===== src/rtl/colour_pkg.sv =====
// Shared constants, enums and grammar helpers for the colour command path.
package colour_pkg;

  localparam logic [7:0] ASCII_R  = 8'h72;
  localparam logic [7:0] ASCII_G  = 8'h67;
  localparam logic [7:0] ASCII_B  = 8'h62;
  localparam logic [7:0] ASCII_A  = 8'h41;
  localparam logic [7:0] ASCII_P  = 8'h50;
  localparam logic [7:0] ASCII_W  = 8'h57;
  localparam logic [7:0] ASCII_BG = 8'h42;

  localparam int PRESET_LEN = 18;

  typedef enum logic [1:0] {
    ST_CHAN,
    ST_INT,
    ST_COMP
  } stage_e;

  typedef enum logic [1:0] {
    ARB_IDLE,
    ARB_LOCK,
    ARB_PLAY
  } arb_state_e;

  function automatic logic is_channel(input logic [7:0] c);
    return (c == ASCII_R) || (c == ASCII_G) || (c == ASCII_B);
  endfunction

  function automatic logic is_intensity(input logic [7:0] c);
    return (c >= ASCII_A) && (c <= ASCII_P);
  endfunction

  function automatic logic is_component(input logic [7:0] c);
    return (c == ASCII_W) || (c == ASCII_BG);
  endfunction

  function automatic logic [7:0] intensity_char(input logic [3:0] n);
    return ASCII_A + {4'h0, n};
  endfunction

  function automatic logic [11:0] preset_wave(input logic [1:0] sel);
    unique case (sel)
      2'd0:    return 12'hFFF;
      2'd1:    return 12'h0F0;
      2'd2:    return 12'hF00;
      default: return 12'h888;
    endcase
  endfunction

  function automatic logic [11:0] preset_bg(input logic [1:0] sel);
    unique case (sel)
      2'd0:    return 12'h000;
      2'd1:    return 12'h00F;
      2'd2:    return 12'h000;
      default: return 12'h111;
    endcase
  endfunction

endpackage


===== src/rtl/colour_preset_rom.sv =====
// Maps (preset, byte index) to the command byte replayed for that preset.
module colour_preset_rom
  import colour_pkg::*;
(
  input  logic [1:0] sel_i,
  input  logic [4:0] idx_i,
  output logic [7:0] byte_o
);

  logic [2:0]  grp;
  logic [1:0]  pos;
  logic [1:0]  ch;
  logic        is_bg;
  logic [11:0] colour;
  logic [3:0]  nib;

  // Six 3-byte commands: R/G/B waveform, then R/G/B background
  always_comb begin
    grp = '0;
    pos = '0;
    for (int g = 0; g < 6; g++) begin
      if (int'(idx_i) >= 3 * g && int'(idx_i) < 3 * g + 3) begin
        grp = 3'(g);
        pos = 2'(int'(idx_i) - 3 * g);
      end
    end
  end

  assign is_bg  = (grp >= 3'd3);
  assign ch     = is_bg ? 2'(grp - 3'd3) : grp[1:0];
  assign colour = is_bg ? preset_bg(sel_i) : preset_wave(sel_i);

  always_comb begin
    unique case (ch)
      2'd0:    nib = colour[11:8];
      2'd1:    nib = colour[7:4];
      default: nib = colour[3:0];
    endcase
  end

  always_comb begin
    unique case (pos)
      2'd0: begin
        unique case (ch)
          2'd0:    byte_o = ASCII_R;
          2'd1:    byte_o = ASCII_G;
          default: byte_o = ASCII_B;
        endcase
      end
      2'd1:    byte_o = intensity_char(nib);
      default: byte_o = is_bg ? ASCII_BG : ASCII_W;
    endcase
  end

endmodule


===== src/rtl/colour_cmd_arbiter.sv =====
// Arbitrates colour_manager byte input between UART and the preset player,
// keeping each three-byte command atomic.
module colour_cmd_arbiter
  import colour_pkg::*;
#(
  parameter int BYTE_GAP = 4
) (
  input  logic       clk,
  input  logic       reset,
  input  logic [7:0] uart_data,
  input  logic       uart_data_valid,
  input  logic [1:0] preset_sel,
  input  logic       preset_go,
  output logic [7:0] cm_data,
  output logic       cm_data_valid,
  output logic       busy,
  output logic       preset_done,
  output logic       uart_drop
);

  localparam int GW = (BYTE_GAP < 1) ? 1 : $clog2(BYTE_GAP + 1);
  localparam logic [GW-1:0] GAP = GW'(BYTE_GAP);

  arb_state_e    state_q, state_d;
  stage_e        stage_q, stage_d;
  logic          pending_q, pending_d;
  logic [1:0]    sel_q, sel_d;
  logic [4:0]    idx_q, idx_d;
  logic [GW-1:0] gap_q, gap_d;
  logic [7:0]    cm_data_q, cm_data_d;
  logic          cm_valid_q, cm_valid_d;
  logic          busy_q, busy_d;
  logic          done_q, done_d;
  logic          drop_q, drop_d;

  logic [1:0] rom_sel;
  logic [4:0] rom_idx;
  logic [7:0] rom_byte;

  // Byte 0 is read straight from preset_sel on the accept cycle
  assign rom_sel = (state_q == ARB_PLAY) ? sel_q : preset_sel;
  assign rom_idx = (state_q == ARB_PLAY) ? idx_q : 5'd0;

  colour_preset_rom u_rom (
    .sel_i  (rom_sel),
    .idx_i  (rom_idx),
    .byte_o (rom_byte)
  );

  always_comb begin
    state_d    = state_q;
    stage_d    = stage_q;
    pending_d  = pending_q;
    sel_d      = sel_q;
    idx_d      = idx_q;
    gap_d      = gap_q;
    cm_data_d  = cm_data_q;
    cm_valid_d = 1'b0;
    done_d     = 1'b0;
    drop_d     = 1'b0;
    unique case (state_q)
      ARB_IDLE: begin
        if (uart_data_valid) begin
          cm_valid_d = 1'b1;
          cm_data_d  = uart_data;
        end
        if (uart_data_valid && is_channel(uart_data)) begin
          state_d = ARB_LOCK;
          stage_d = ST_INT;
          if (preset_go) pending_d = 1'b1;
        end else if (preset_go || pending_q) begin
          state_d   = ARB_PLAY;
          sel_d     = preset_sel;
          pending_d = 1'b0;
          // A same-cycle UART byte owns the output; byte 0 goes next cycle
          if (uart_data_valid) begin
            idx_d = 5'd0;
            gap_d = '0;
          end else begin
            cm_valid_d = 1'b1;
            cm_data_d  = rom_byte;
            idx_d      = 5'd1;
            gap_d      = GAP;
          end
        end
      end
      ARB_LOCK: begin
        if (preset_go) pending_d = 1'b1;
        if (uart_data_valid) begin
          cm_valid_d = 1'b1;
          cm_data_d  = uart_data;
          unique case (stage_q)
            ST_CHAN: if (is_channel(uart_data)) stage_d = ST_INT;
            ST_INT:  if (is_intensity(uart_data)) stage_d = ST_COMP;
            default: begin
              if (is_component(uart_data)) begin
                stage_d = ST_CHAN;
                state_d = ARB_IDLE;
              end
            end
          endcase
        end
      end
      ARB_PLAY: begin
        drop_d = uart_data_valid;
        if (gap_q != '0) begin
          gap_d = gap_q - GW'(1);
        end else if (idx_q == 5'(PRESET_LEN)) begin
          done_d  = 1'b1;
          state_d = ARB_IDLE;
          idx_d   = 5'd0;
        end else begin
          cm_valid_d = 1'b1;
          cm_data_d  = rom_byte;
          idx_d      = idx_q + 5'd1;
          gap_d      = (idx_q == 5'(PRESET_LEN - 1)) ? '0 : GAP;
        end
      end
      default: state_d = ARB_IDLE;
    endcase
    busy_d = (state_d != ARB_IDLE) || (state_q == ARB_LOCK);
  end

  always_ff @(posedge clk) begin
    if (reset) begin
      state_q    <= ARB_IDLE;
      stage_q    <= ST_CHAN;
      pending_q  <= 1'b0;
      sel_q      <= 2'd0;
      idx_q      <= 5'd0;
      gap_q      <= '0;
      cm_data_q  <= 8'h00;
      cm_valid_q <= 1'b0;
      busy_q     <= 1'b0;
      done_q     <= 1'b0;
      drop_q     <= 1'b0;
    end else begin
      state_q    <= state_d;
      stage_q    <= stage_d;
      pending_q  <= pending_d;
      sel_q      <= sel_d;
      idx_q      <= idx_d;
      gap_q      <= gap_d;
      cm_data_q  <= cm_data_d;
      cm_valid_q <= cm_valid_d;
      busy_q     <= busy_d;
      done_q     <= done_d;
      drop_q     <= drop_d;
    end
  end

  assign cm_data       = cm_data_q;
  assign cm_data_valid = cm_valid_q;
  assign busy          = busy_q;
  assign preset_done   = done_q;
  assign uart_drop     = drop_q;

endmodule


===== config.mk =====
export PLATFORM = asap7
export DESIGN_NAME = colour_cmd_arbiter
export DESIGN_NICKNAME = d
export VERILOG_FILES = /design/src/rtl/colour_pkg.sv /design/src/rtl/colour_preset_rom.sv /design/src/rtl/colour_cmd_arbiter.sv
export SDC_FILE = /design/constraint.sdc
export NUM_CORES = 1
export LEC_CHECK = 0
export BUFFER_PORTS_ARGS = -buffer_cell BUFx2_ASAP7_75t_R
export CORE_AREA = 1 1 9.8 10
export CORNER = WC
export CTS_BUF_LIST = BUFx4_ASAP7_75t_R BUFx8_ASAP7_75t_R
export CTS_CLUSTER_DIAMETER = 30
export CTS_CLUSTER_SIZE = 20
export DETAILED_ROUTE_END_ITERATION = 10
export DIE_AREA = 0 0 10.8 11
export PLACE_DENSITY_LB_ADDON = 0.12
export SETUP_SLACK_MARGIN = 15.0
export SKIP_LAST_GASP = 1
export SLEW_MARGIN = 10
export SYNTH_ARGS = -nofsm -noshare
export SYNTH_HDL_FRONTEND = slang
export SYNTH_SLANG_ARGS = --single-unit

===== constraint.sdc =====
# times in ps, capacitances in fF
create_clock -name clk -period 910 [get_ports clk]
set_input_delay 136.5 -clock clk [delete_from_list [all_inputs] [get_ports clk]]
set_output_delay 136.5 -clock clk [all_outputs]
set_load 5 [all_outputs]

===== asap7_excerpts/config.mk =====
# Some lines of asap7/config.mk
# A value set with ?= is a default, which the design's own settings replace.
export DONT_USE_CELLS          = *x1p*_ASAP7* *xp*_ASAP7*
export DONT_USE_CELLS          += SDF* ICG*
export MIN_ROUTING_LAYER       ?= M2
export MIN_CLK_ROUTING_LAYER   ?= M4
export MAX_ROUTING_LAYER       ?= M7

===== asap7_excerpts/tech.lef =====
# Some lines of asap7/lef/asap7_tech_1x_201209.lef
LAYER M1
  TYPE ROUTING ;
  DIRECTION VERTICAL ;
  PITCH 0.036 ;
  WIDTH 0.018 ;
END M1
LAYER M2
  TYPE ROUTING ;
  DIRECTION HORIZONTAL ;
  WIDTH 0.018 ;
  PITCH 0.045 0.036 ;
END M2
LAYER M3
  TYPE ROUTING ;
  DIRECTION VERTICAL ;
  PITCH 0.036 ;
  WIDTH 0.018 ;
END M3
LAYER M4
  TYPE ROUTING ;
  DIRECTION HORIZONTAL ;
  PITCH 0.048 ;
  WIDTH 0.024 ;
END M4
LAYER M5
  TYPE ROUTING ;
  DIRECTION VERTICAL ;
  PITCH 0.048 ;
  WIDTH 0.024 ;
END M5
LAYER M6
  TYPE ROUTING ;
  DIRECTION HORIZONTAL ;
  PITCH 0.064 ;
  WIDTH 0.032 ;
END M6
LAYER M7
  TYPE ROUTING ;
  DIRECTION VERTICAL ;
  PITCH 0.064 ;
  WIDTH 0.032 ;
  TYPE ROUTING ;
  DIRECTION VERTICAL ;
END M7
# Some lines of asap7/lef/asap7sc7p5t_28_R_1x_220121a.lef
SITE asap7sc7p5t
  CLASS CORE ;
  SIZE 0.054 BY 0.270 ;
END asap7sc7p5t

===== asap7_excerpts/setRC.tcl =====
# Some lines of asap7/setRC.tcl
# Resistance in kohm and capacitance in fF, per um of wire. Final timing uses extracted values instead.
set_layer_rc -layer M2 -resistance 4.62311E-02 -capacitance 1.84542E-01
set_layer_rc -layer M3 -resistance 3.63251E-02 -capacitance 1.53955E-01
set_layer_rc -layer M4 -resistance 2.03083E-02 -capacitance 1.89434E-01
set_layer_rc -layer M5 -resistance 1.93005E-02 -capacitance 1.71593E-01
set_layer_rc -layer M6 -resistance 1.18619E-02 -capacitance 1.76146E-01
set_layer_rc -layer M7 -resistance 1.25311E-02 -capacitance 1.47030E-01
set_wire_rc -signal -resistance 3.23151E-02 -capacitance 1.73323E-01
set_wire_rc -clock -resistance 5.13971E-02 -capacitance 1.44549E-01

===== asap7_excerpts/cells.lib =====
/* Parts of the Liberty data used for synthesis and timing (excerpt, values as in the source).
   Cells: for some kinds of gate, the type with the most instances after synthesis (run 1). Some
   cells of the worst setup path after synthesis (run 1) are included. Delay tables are given for
   some arcs of that path. The other tables are samples, cut to their first index points. Units and
   nominal conditions, the same in each file, are given once. Other cells, attributes and tables are
   omitted. */
/* asap7/lib/NLDM/asap7sc7p5t_AO_RVT_SS_nldm_211120.lib.gz */
library (asap7sc7p5t_AO_RVT_SS_nldm_211120) {
  delay_model : table_lookup;
  capacitive_load_unit (1,ff);
  leakage_power_unit : "1pW";
  time_unit : "1ps";
  voltage_unit : "1V";
  input_threshold_pct_fall : 50;
  input_threshold_pct_rise : 50;
  nom_temperature : 100;
  nom_voltage : 0.63;
  output_threshold_pct_fall : 50;
  output_threshold_pct_rise : 50;
  slew_lower_threshold_pct_fall : 10;
  slew_lower_threshold_pct_rise : 10;
  slew_upper_threshold_pct_fall : 90;
  slew_upper_threshold_pct_rise : 90;
  operating_conditions (PVT_0P63V_100C) {
    process : 1;
    temperature : 100;
    voltage : 0.63;
  }
  lu_table_template (delay_template_7x7_x1) {
    variable_1 : input_net_transition;
    variable_2 : total_output_net_capacitance;
  }
  cell (AO21x1_ASAP7_75t_R) {
    area : 0.08748;
    pin (Y) {
      direction : output;
      function : "(A1 * A2) + (B)";
      max_capacitance : 46.08;
      timing () {
        related_pin : "A1";
        timing_sense : positive_unate;
        timing_type : combinational;
        cell_fall (delay_template_7x7_x1) {
          index_1 ("5, 10, 20, 40, 80, 160, 320");
          index_2 ("0.72, 1.44, 2.88, 5.76, 11.52, 23.04, 46.08");
          values ( \
            "29.6565, 34.2718, 42.2126, 56.7013, 84.7795, 140.547, 251.876", \
            "31.0481, 35.7188, 43.6294, 58.1717, 86.1846, 141.979, 253.294", \
            "33.9511, 38.566, 46.5066, 61.0042, 89.1069, 144.897, 256.216", \
            "39.9389, 44.5827, 52.5318, 67.0777, 95.1715, 150.938, 262.283", \
            "48.8057, 53.6596, 61.813, 76.6121, 104.773, 160.547, 271.89", \
            "60.6474, 65.8104, 74.2481, 89.0821, 117.506, 173.534, 284.867", \
            "76.6073, 82.1976, 91.075, 106.172, 134.459, 190.638, 302.371" \
          );
        }
      }
    }
    pin (A1) {
      direction : input;
      capacitance : 0.514506;
    }
    pin (A2) {
      direction : input;
      capacitance : 0.528252;
    }
    pin (B) {
      direction : input;
      capacitance : 0.529141;
    }
  }
}
/* asap7/lib/NLDM/asap7sc7p5t_INVBUF_RVT_SS_nldm_220122.lib.gz */
library (asap7sc7p5t_INVBUF_RVT_SS_nldm_211120) {
  cell (INVx1_ASAP7_75t_R) {
    area : 0.04374;
    leakage_power () {
      value : 707.158;
    }
    pin (Y) {
      direction : output;
      function : "!A";
      max_capacitance : 46.08;
    }
    pin (A) {
      direction : input;
      capacitance : 0.578766;
    }
  }
}
/* asap7/lib/NLDM/asap7sc7p5t_SEQ_RVT_SS_nldm_220123.lib */
library (asap7sc7p5t_SEQ_RVT_SS_nldm_220123) {
  power_lut_template (passive_power_template_7x1) {
    variable_1 : input_transition_time;
  }
  cell (DFFHQNx1_ASAP7_75t_R) {
    area : 0.2916;
    leakage_power () {
      value : 3148.24;
    }
    pin (QN) {
      direction : output;
      function : "IQN";
      max_capacitance : 46.08;
    }
    pin (CLK) {
      direction : input;
      capacitance : 0.446638;
      internal_power () {
        when : "(!D * !QN)";
        fall_power (passive_power_template_7x1) {
          index_1 ("5, 10, 20");
          values ( \
            "0.451302, 0.449199, 0.445102" \
          );
        }
      }
    }
    pin (D) {
      direction : input;
      capacitance : 0.524726;
    }
    ff (IQN,IQNN) {
      clocked_on : "CLK";
      next_state : "!D";
    }
  }
}
/* asap7/lib/NLDM/asap7sc7p5t_SIMPLE_RVT_SS_nldm_211120.lib.gz */
library (asap7sc7p5t_SIMPLE_RVT_SS_nldm_211120) {
  lu_table_template (delay_template_7x7_x1) {
    variable_1 : input_net_transition;
    variable_2 : total_output_net_capacitance;
  }
  cell (AND3x1_ASAP7_75t_R) {
    area : 0.08748;
    leakage_power () {
      value : 1507.8;
    }
    pin (Y) {
      direction : output;
      function : "(A * B * C)";
      max_capacitance : 46.08;
    }
    pin (A) {
      direction : input;
      capacitance : 0.548668;
    }
    pin (B) {
      direction : input;
      capacitance : 0.511133;
    }
    pin (C) {
      direction : input;
      capacitance : 0.510343;
    }
  }
  cell (OR5x1_ASAP7_75t_R) {
    area : 0.11664;
    pin (Y) {
      direction : output;
      function : "(A) + (B) + (C) + (D) + (E)";
      max_capacitance : 46.08;
      timing () {
        related_pin : "C";
        timing_sense : positive_unate;
        timing_type : combinational;
        cell_fall (delay_template_7x7_x1) {
          index_1 ("5, 10, 20, 40, 80, 160, 320");
          index_2 ("0.72, 1.44, 2.88, 5.76, 11.52, 23.04, 46.08");
          values ( \
            "67.2311, 74.3255, 85.5181, 103.583, 134.48, 191.606, 303.324", \
            "68.2751, 75.3588, 86.5638, 104.606, 135.54, 192.641, 304.344", \
            "70.1291, 77.1945, 88.3659, 106.487, 137.389, 194.478, 306.2", \
            "73.5133, 80.5999, 91.7795, 109.844, 140.758, 197.896, 309.604", \
            "80.0134, 87.1486, 98.3086, 116.329, 147.309, 204.452, 316.158", \
            "89.2119, 96.6654, 108.36, 126.848, 158.507, 215.865, 327.598", \
            "103.04, 110.902, 123.088, 142.452, 174.522, 232.659, 344.902" \
          );
        }
      }
    }
    pin (A) {
      direction : input;
      capacitance : 0.483058;
    }
    pin (B) {
      direction : input;
      capacitance : 0.434739;
    }
    pin (C) {
      direction : input;
      capacitance : 0.433194;
    }
    pin (D) {
      direction : input;
      capacitance : 0.434474;
    }
    pin (E) {
      direction : input;
      capacitance : 0.47167;
    }
  }
}

-- Use of the excerpt's cells after synthesis (run 1)
- cells by type (cell ; count ; area of all instances (sq um)):
    INVx1 ; 35 ; 1.531
    DFFHQNx1 ; 27 ; 7.873
    AND3x1 ; 20 ; 1.750
    AO21x1 ; 15 ; 1.312
    OR5x1 ; 3 ; 0.350
    types not in the excerpt (31) ; 158 ; 16.986
    all cells ; 258 ; 29.802

-- Worst setup path after synthesis (run 1), arc by arc
Ideal clock, no wire load.
- path type: input to register
- input arrival: 136.5 ps
- arcs (cell ; timing arc ; edge in and out ; input slew (ps) ; load (fF) ; arc delay (ps) ; arrival at the output (ps)):
    INVx1 ; A to Y ; rise to fall ; 0.0 ; 2.36 ; 14.2 ; 150.7
    OR5x1 ; C to Y ; fall to fall ; 25.7 ; 0.95 ; 73.4 ; 224.1
    NOR2x1 ; B to Y ; fall to rise ; 28.8 ; 1.49 ; 24.0 ; 248.1
    AND3x1 ; C to Y ; rise to rise ; 31.7 ; 2.16 ; 50.7 ; 298.8
    AOI22x1 ; A2 to Y ; rise to fall ; 40.3 ; 3.49 ; 35.8 ; 334.6
    AO21x1 ; A1 to Y ; fall to fall ; 49.1 ; 0.42 ; 40.0 ; 374.6
    AO32x1 ; B1 to Y ; fall to fall ; 13.2 ; 0.51 ; 42.9 ; 417.5
    BUFx2 ; A to Y ; fall to fall ; 16.6 ; 0.52 ; 28.8 ; 446.2
- arrival time: 446.2 ps
- required time: 901.5 ps
- path slack: 455.3 ps

==> results of run 1 <==
## critical path: cells and delay by family (launching register included)
| kind | cells | cell delay, ps |
|---|---|---|
| compound gates | 4 | 185 |
| flops | 1 | 161 |
| simple gates | 2 | 119 |
| buf+inv | 1 | 70 |
## logic make-up after synthesis
logic type,after synthesis,synth area share (%)
buffers and inverters,56,11.7
AO/OA/AOI/OAI,79,31.2
flip-flops,27,26.4
XOR/XNOR,2,1.17
AND/OR/NAND/NOR,94,29.5
## flip-flops by register name (all words and copies together), names as in the netlist
signal and count:
pending_q 1, idx_q 5, busy 1, stage_q 2
gap_q 3, cm_data 8, cm_data_valid 1, sel_q 2
preset_done 1, state_q 2, uart_drop 1
## routing by layer
| layer | GRT usage, % | vias to the layer above |
|---|---|---|
| M3 | 12.8 | 100 |
| M4 | 1.30 | 17 |
| M7 | 0 | - |
| M5 | 1.43 | 0 |
| M1 | - | 943 |
| M2 | 16.3 | 1260 |
| M6 | 0 | 0 |
## final cells by class
class	instances	share of cell area (%)
inverters	37	5.13
flip-flops and latches	27	24.5
multi-input cells	175	57.4
clock buffers	4	1.27
well taps	66	5.99
repair buffers	25	5.68
## worst max-delay path by stage
stage	start	to	slack (ps)	depth (start not counted)
after floorplan	uart_data[6]	idx_q[2]$_SDFFE_PP0P_	455	8
after global placement	state_q[1]$_SDFF_PP0_	cm_data[4]$_SDFFE_PP0P_	387	7
after detailed placement	state_q[1]$_SDFF_PP0_	cm_data[4]$_SDFFE_PP0P_	376	7
after CTS	state_q[1]$_SDFF_PP0_	cm_data[4]$_SDFFE_PP0P_	371	7
after global routing	state_q[1]$_SDFF_PP0_	cm_data[4]$_SDFFE_PP0P_	346	7
final	state_q[1]$_SDFF_PP0_	cm_data[4]$_SDFFE_PP0P_	369	7
## cells in the final DEF (no fill, tap or decap), types with 2 or more instances in the layout
cell,n
NOR2x1,15
OA211x2,15
OR5x1,3
INVx2,2
OA21x2,10
AND4x1,7
AO221x1,4
AO21x1,15
BUFx4,4
NAND2x2,2
AND3x1,20
BUFx2,25
NAND2x1,12
INVx1,35
OAI21x1,3
AOI21x1,10
AND2x2,9
DFFHQNx1,27
XNOR2x1,2
OR4x1,7
OR2x2,4
AOI22x1,2
AO22x1,3
OR3x1,12
AO32x1,9
AOI211x1,3
## power by group through the flow
| stage | Clock (mW) | Sequential (mW) | Combinational [mW] |
|---|---|---|---|
| 2_1_floorplan | 0 | 0.0323 | 0.0177 |
| 3_3_place_gp | 0 | 0.0334 | 0.0195 |
| 3_5_place_dp | 0 | 0.0334 | 0.0194 |
| 4_1_cts | 0.0148 | 0.0322 | 0.0195 |
| 5_1_grt | 0.0156 | 0.0324 | 0.0204 |
| 6_report | 0.0145 | 0.0322 | 0.0194 |
## stage by stage
stage	hold slack (ps)	instance area (sq um)	setup WS, ps	total power [mW]	instances
global route	101	32.1	346	0.0684	334
floorplan	86.8	29.8	455	0.0500	258
global placement	92.1	31.7	387	0.0528	330
CTS	94.8	32.1	371	0.0665	334
finish	93.6	32.1	369	0.0661	334
detailed placement	94.8	31.7	376	0.0528	330
==> results.py, run 1 <==
metrics = {
    "run_status": {
        "outcome": "finished, final reports clean",
    },
    "clock_tree": {
        "ctsRootBufferMaster": "BUFx4",
        "path_clk_slew_ps": 44,
        "clock-sinks": 27,
        "tritoncts": "done",
        "clk_latency_ps": 79,
        "htreeDepth": 1,
        "postCtsSetupBuffers": 0,
        "cts_hold_buf": 0,
        "clock_path_buffers": 2,
        "numCtsBuffers": 3,
        "cts_resized": 0,
    },
    "yosys": {
        "synthFlopType": "DFFHQNx1",
        "ys_types": 36,
        "synth_top_area_share_pct": 26.4,
        "seq_area_frac_synth_pct": 26.4,
        "synth_common_cells": "INVx1 (35), DFFHQNx1 (27), AND3x1 (20)",
        "synthCells": 258,
        "yosysWarnings": 1,
        "yosysTopAreaCell": "DFFHQNx1",
        "syn-cell-area_sq_um": 29.8,
        "avgSynthCellArea_sq_um": 0.116,
        "async_flop_share_pct": 0,
        "synth_most_common_cell": "INVx1",
        "synth_nets": 272,
        "synth.area.top_cells": "DFFHQNx1 (26%), AND3x1 (5.9%), OA211x2 (5.9%)",
        "synth-seq-cells": 27,
    },
    "floorplanning": {
        "core_sq_um": 77.9,
        "core.rowCount": 33,
        "die_y_um": 11,
        "die_w_um": 10.8,
        "ios": 26,
        "initial_core_util_pct": 38.2,
        "dieArea_sq_um": 119,
    },
    "worst_hold_path": {
        "whs_endpoint": "cm_data[1]$_SDFFE_PP0P_",
        "hold_path_depth": 1,
        "hp-start": "cm_data[1]$_SDFFE_PP0P_",
        "min_path_type": "flop to flop",
    },
    "pwr": {
        "power_switching_mw": 0.0209,
        "swShare_pct": 31.7,
        "clkPwrFrac_pct": 22.0,
        "power_density_nw_per_um2": 2060,
        "p_leak_nw": 371,
        "p_seq_share_pct": 48.7,
        "internal-power_mw": 0.0448,
        "share_comb_of_total_power_pct": 29.3,
        "ir_drop_mv": 0.600,
    },
    "global_routing": {
        "grt_max_degree": 17,
        "grt_pass1_vias": 2087,
        "globalRoute.totalOverflow": 0,
        "grt_pass1_wl_um": 1010,
        "grt_usage_pct": 6.56,
    },
    "drt": {
        "m2_length_um": 257,
        "firstDrtPassIters": 3,
        "highest_layer": "M5",
        "m4WireLength_um": 46,
        "via_per_inst": 6.95,
        "wl_um": 630,
        "initialDrtViolationCount": 112,
        "num_vias": 2320,
        "ant_nets": 0,
        "route.detailed.drc": 0,
        "wire_per_inst_um": 1.89,
        "m3_length_um": 313,
    },
    "setup_path": {
        "cp.required_ps": 988,
        "crit_slowest_cell": "DFFHQNx1",
        "path_max_fanout": 16,
        "r2r_end": "cm_data[4]$_SDFFE_PP0P_",
        "worstSetupStartpointType": "flop",
        "cpPeakStageDelay_ps": 161,
        "path_cells": "INVx2 > NAND2x2 > AO21x1 > OR2x2 > AOI22x1 > AO221x1 > OA211x2",
        "cp-end-kind": "flop",
        "crit_type": "flop to flop",
        "reg2reg_slack_ps": 369,
        "r2r-start": "state_q[1]$_SDFF_PP0_",
        "reg2reg_depth": 7,
        "arrival_ps": 618,
    },
    "cells_and_area": {
        "post-route-util_pct": 41.2,
        "multi_input_area_sq_um": 18.4,
        "fin_nets": 283,
        "drive_above_1_share_pct": 28.4,
        "regArea_sq_um": 7.87,
        "n_antenna_cell": 0,
        "fillers": 415,
        "area_delta_synth_final_pct": 7.73,
    },
    "sta": {
        "post-route-min-period_ps": 541,
        "timing.slew.headroom_pct": 33.2,
        "fin_setup_tns_ps": 0,
        "setup_violations": 0,
        "rsz0062_at_grt": "no",
        "slew_violations": 0,
        "worst_pin_slew_ps": 214,
        "hold_viol": 0,
        "fmax_mhz": 1850,
        "final.period_utilization_pct": 59.4,
        "finClkSkew_ps": 4.72,
    },
    "placed_design": {
        "port_buffers": 25,
        "place_hpwl_um": 475,
        "routabilityCongestion": 0.525,
    },
    "flow_run": {
        "drv_cap": 0,
    },
}
(Power assumes the default switching activity.)
==> run 2: changes to the inputs <==
==> constraint.sdc (replaced) <==
# times in ps, capacitances in fF
create_clock -name clk -period 530 [get_ports clk]
set_input_delay 79.5 -clock clk [delete_from_list [all_inputs] [get_ports clk]]
set_output_delay 79.5 -clock clk [all_outputs]
set_load 5 [all_outputs]
==> results.py, run 2 (synthesized netlist as in run 1, its figures left out) <==
metrics = {
    "clock_tree": {
        "htreeDepth": 1,
        "numCtsBuffers": 3,
        "cts_hold_buf": 0,
        "ctsRootBufferMaster": "BUFx4",
        "clk_latency_ps": 82,
        "path_clk_slew_ps": 49,
        "postCtsSetupBuffers": 0,
        "clock_path_buffers": 2,
        "cts_resized": 0,
        "tritoncts": "done",
        "clock-sinks": 27,
    },
    "sta": {
        "final.period_utilization_pct": 90.2,
        "timing.slew.headroom_pct": 42.5,
        "setup_violations": 0,
        "hold_viol": 0,
        "post-route-min-period_ps": 478,
        "fmax_mhz": 2090,
        "rsz0062_at_grt": "no",
        "setup_ws_ps": 51.7,
        "finClkSkew_ps": 5.10,
        "worst_pin_slew_ps": 184,
        "fin_setup_tns_ps": 0,
        "slew_violations": 0,
    },
    "global_routing": {
        "grt_pass1_vias": 2144,
        "globalRoute.totalOverflow": 0,
        "grt_usage_pct": 6.67,
        "grt_max_degree": 18,
        "grt_pass1_wl_um": 1030,
    },
    "floorplanning": {
        "die_w_um": 10.8,
        "initial_core_util_pct": 38.2,
        "core.rowCount": 33,
        "dieArea_sq_um": 119,
        "ios": 26,
        "core_sq_um": 77.9,
        "die_y_um": 11,
    },
    "cells_and_area": {
        "post-route-util_pct": 42.3,
        "fin_nets": 294,
        "drive_above_1_share_pct": 31.2,
        "fin_cells": 345,
        "largest_register_ff_count": 8,
        "n_antenna_cell": 0,
        "area_delta_synth_final_pct": 10.5,
        "most-common-layout-cells": "INVx1 (35), BUFx2 (35), DFFHQNx1 (27)",
        "fillers": 434,
    },
    "worst_hold_path": {
        "min_path_type": "input port to flop",
    },
    "setup_path": {
        "crit_type": "flop to flop",
        "worstSetupStartpointType": "flop",
        "path_max_fanout": 14,
        "cp.required_ps": 594,
        "arrival_ps": 542,
        "cp-end-kind": "flop",
    },
    "placed_design": {
        "routabilityCongestion": 0.542,
        "place_inst": 341,
        "place_hpwl_um": 499,
        "port_buffers": 25,
        "dpl_worst_slack_ps": 59.1,
    },
    "flow_run": {
        "drv_cap": 0,
    },
    "pwr": {
        "p_leak_nw": 389,
        "ir_drop_mv": 1.26,
        "power_density_nw_per_um2": 3500,
        "power_mw": 0.115,
    },
    "drt": {
        "num_vias": 2364,
        "wl_um": 647,
        "route.detailed.drc": 0,
        "initialDrtViolationCount": 73,
        "firstDrtPassIters": 3,
        "ant_nets": 0,
        "wire_per_inst_um": 1.88,
        "via_per_inst": 6.85,
    },
    "run_status": {
        "outcome": "finished, final reports clean",
    },
}
[run 2: cell count changes in the layout (fill, tap and decap cells not counted), sizes merged]
cell / delta
INV: +1
BUF: +10
[run 2: area by class of cell]
type                    count  area (sq um)  share of cell area [%]
clock buffers               3         0.306                   0.930
clock inverters             1         0.117                   0.354
repair buffers             36          2.64                    8.01
multi-input cells         175          18.4                    56.0
inverters                  37          1.65                    5.00
well taps                  66          1.92                    5.84
flip-flops and latches     27          7.87                    23.9
[run 2: worst paths after layout]
kind / slack [ps] / start / cells past startpoint / to
setup / recovery: 52 / idx_q[1]$_SDFFE_PP0P_ / 7 / gap_q[0]$_SDFFE_PP0P_
hold / removal: 41 / preset_sel[0] / 2 / sel_q[0]$_SDFFE_PP0P_
setup reg to reg: 52 / idx_q[1]$_SDFFE_PP0P_ / 7 / gap_q[0]$_SDFFE_PP0P_
hold reg to reg: 92 / cm_data[5]$_SDFFE_PP0P_ / 1 / cm_data[5]$_SDFFE_PP0P_
[run 2: worst max-delay path, cell delays in order (launching register included)]
cell and delay (ps):
DFFHQNx1 153, INVx1 39, AND3x1 49, AND3x2 52
AND4x1 47, OA21x2 45, AO32x1 43, AND2x2 30
[run 2: through the flow]
| stage | instance area [sq um] | hold WS [ps] |
|---|---|---|
| 2_1_floorplan | 29.8 | 72.5 |
| 3_5_place_dp | 32.5 | 92.0 |
| 6_report | 32.9 | 41.4 |
| 3_3_place_gp | 32.5 | 91.9 |
| 5_1_grt | 32.9 | 41.6 |
| 4_1_cts | 32.9 | 41.3 |
[run 2: power breakdown]
part           leakage [nW]  internal (mW)  switching [mW]
Clock                  7.07        0.00930          0.0169
Combinational           308         0.0156          0.0188
Sequential             73.1         0.0512         0.00310
[run 2: routing by layer]
| layer | part of all wire (%) | routed length, um | GRT usage, % |
|---|---|---|---|
| M4 | 6.5 | 42 | 1.30 |
| M7 | 0 | 0 | 0 |
| M6 | 0 | 0 | 0 |
| M3 | 51 | 332 | 14.0 |
| M2 | 40 | 260 | 15.4 |
| M5 | 1.9 | 12 | 1.54 |
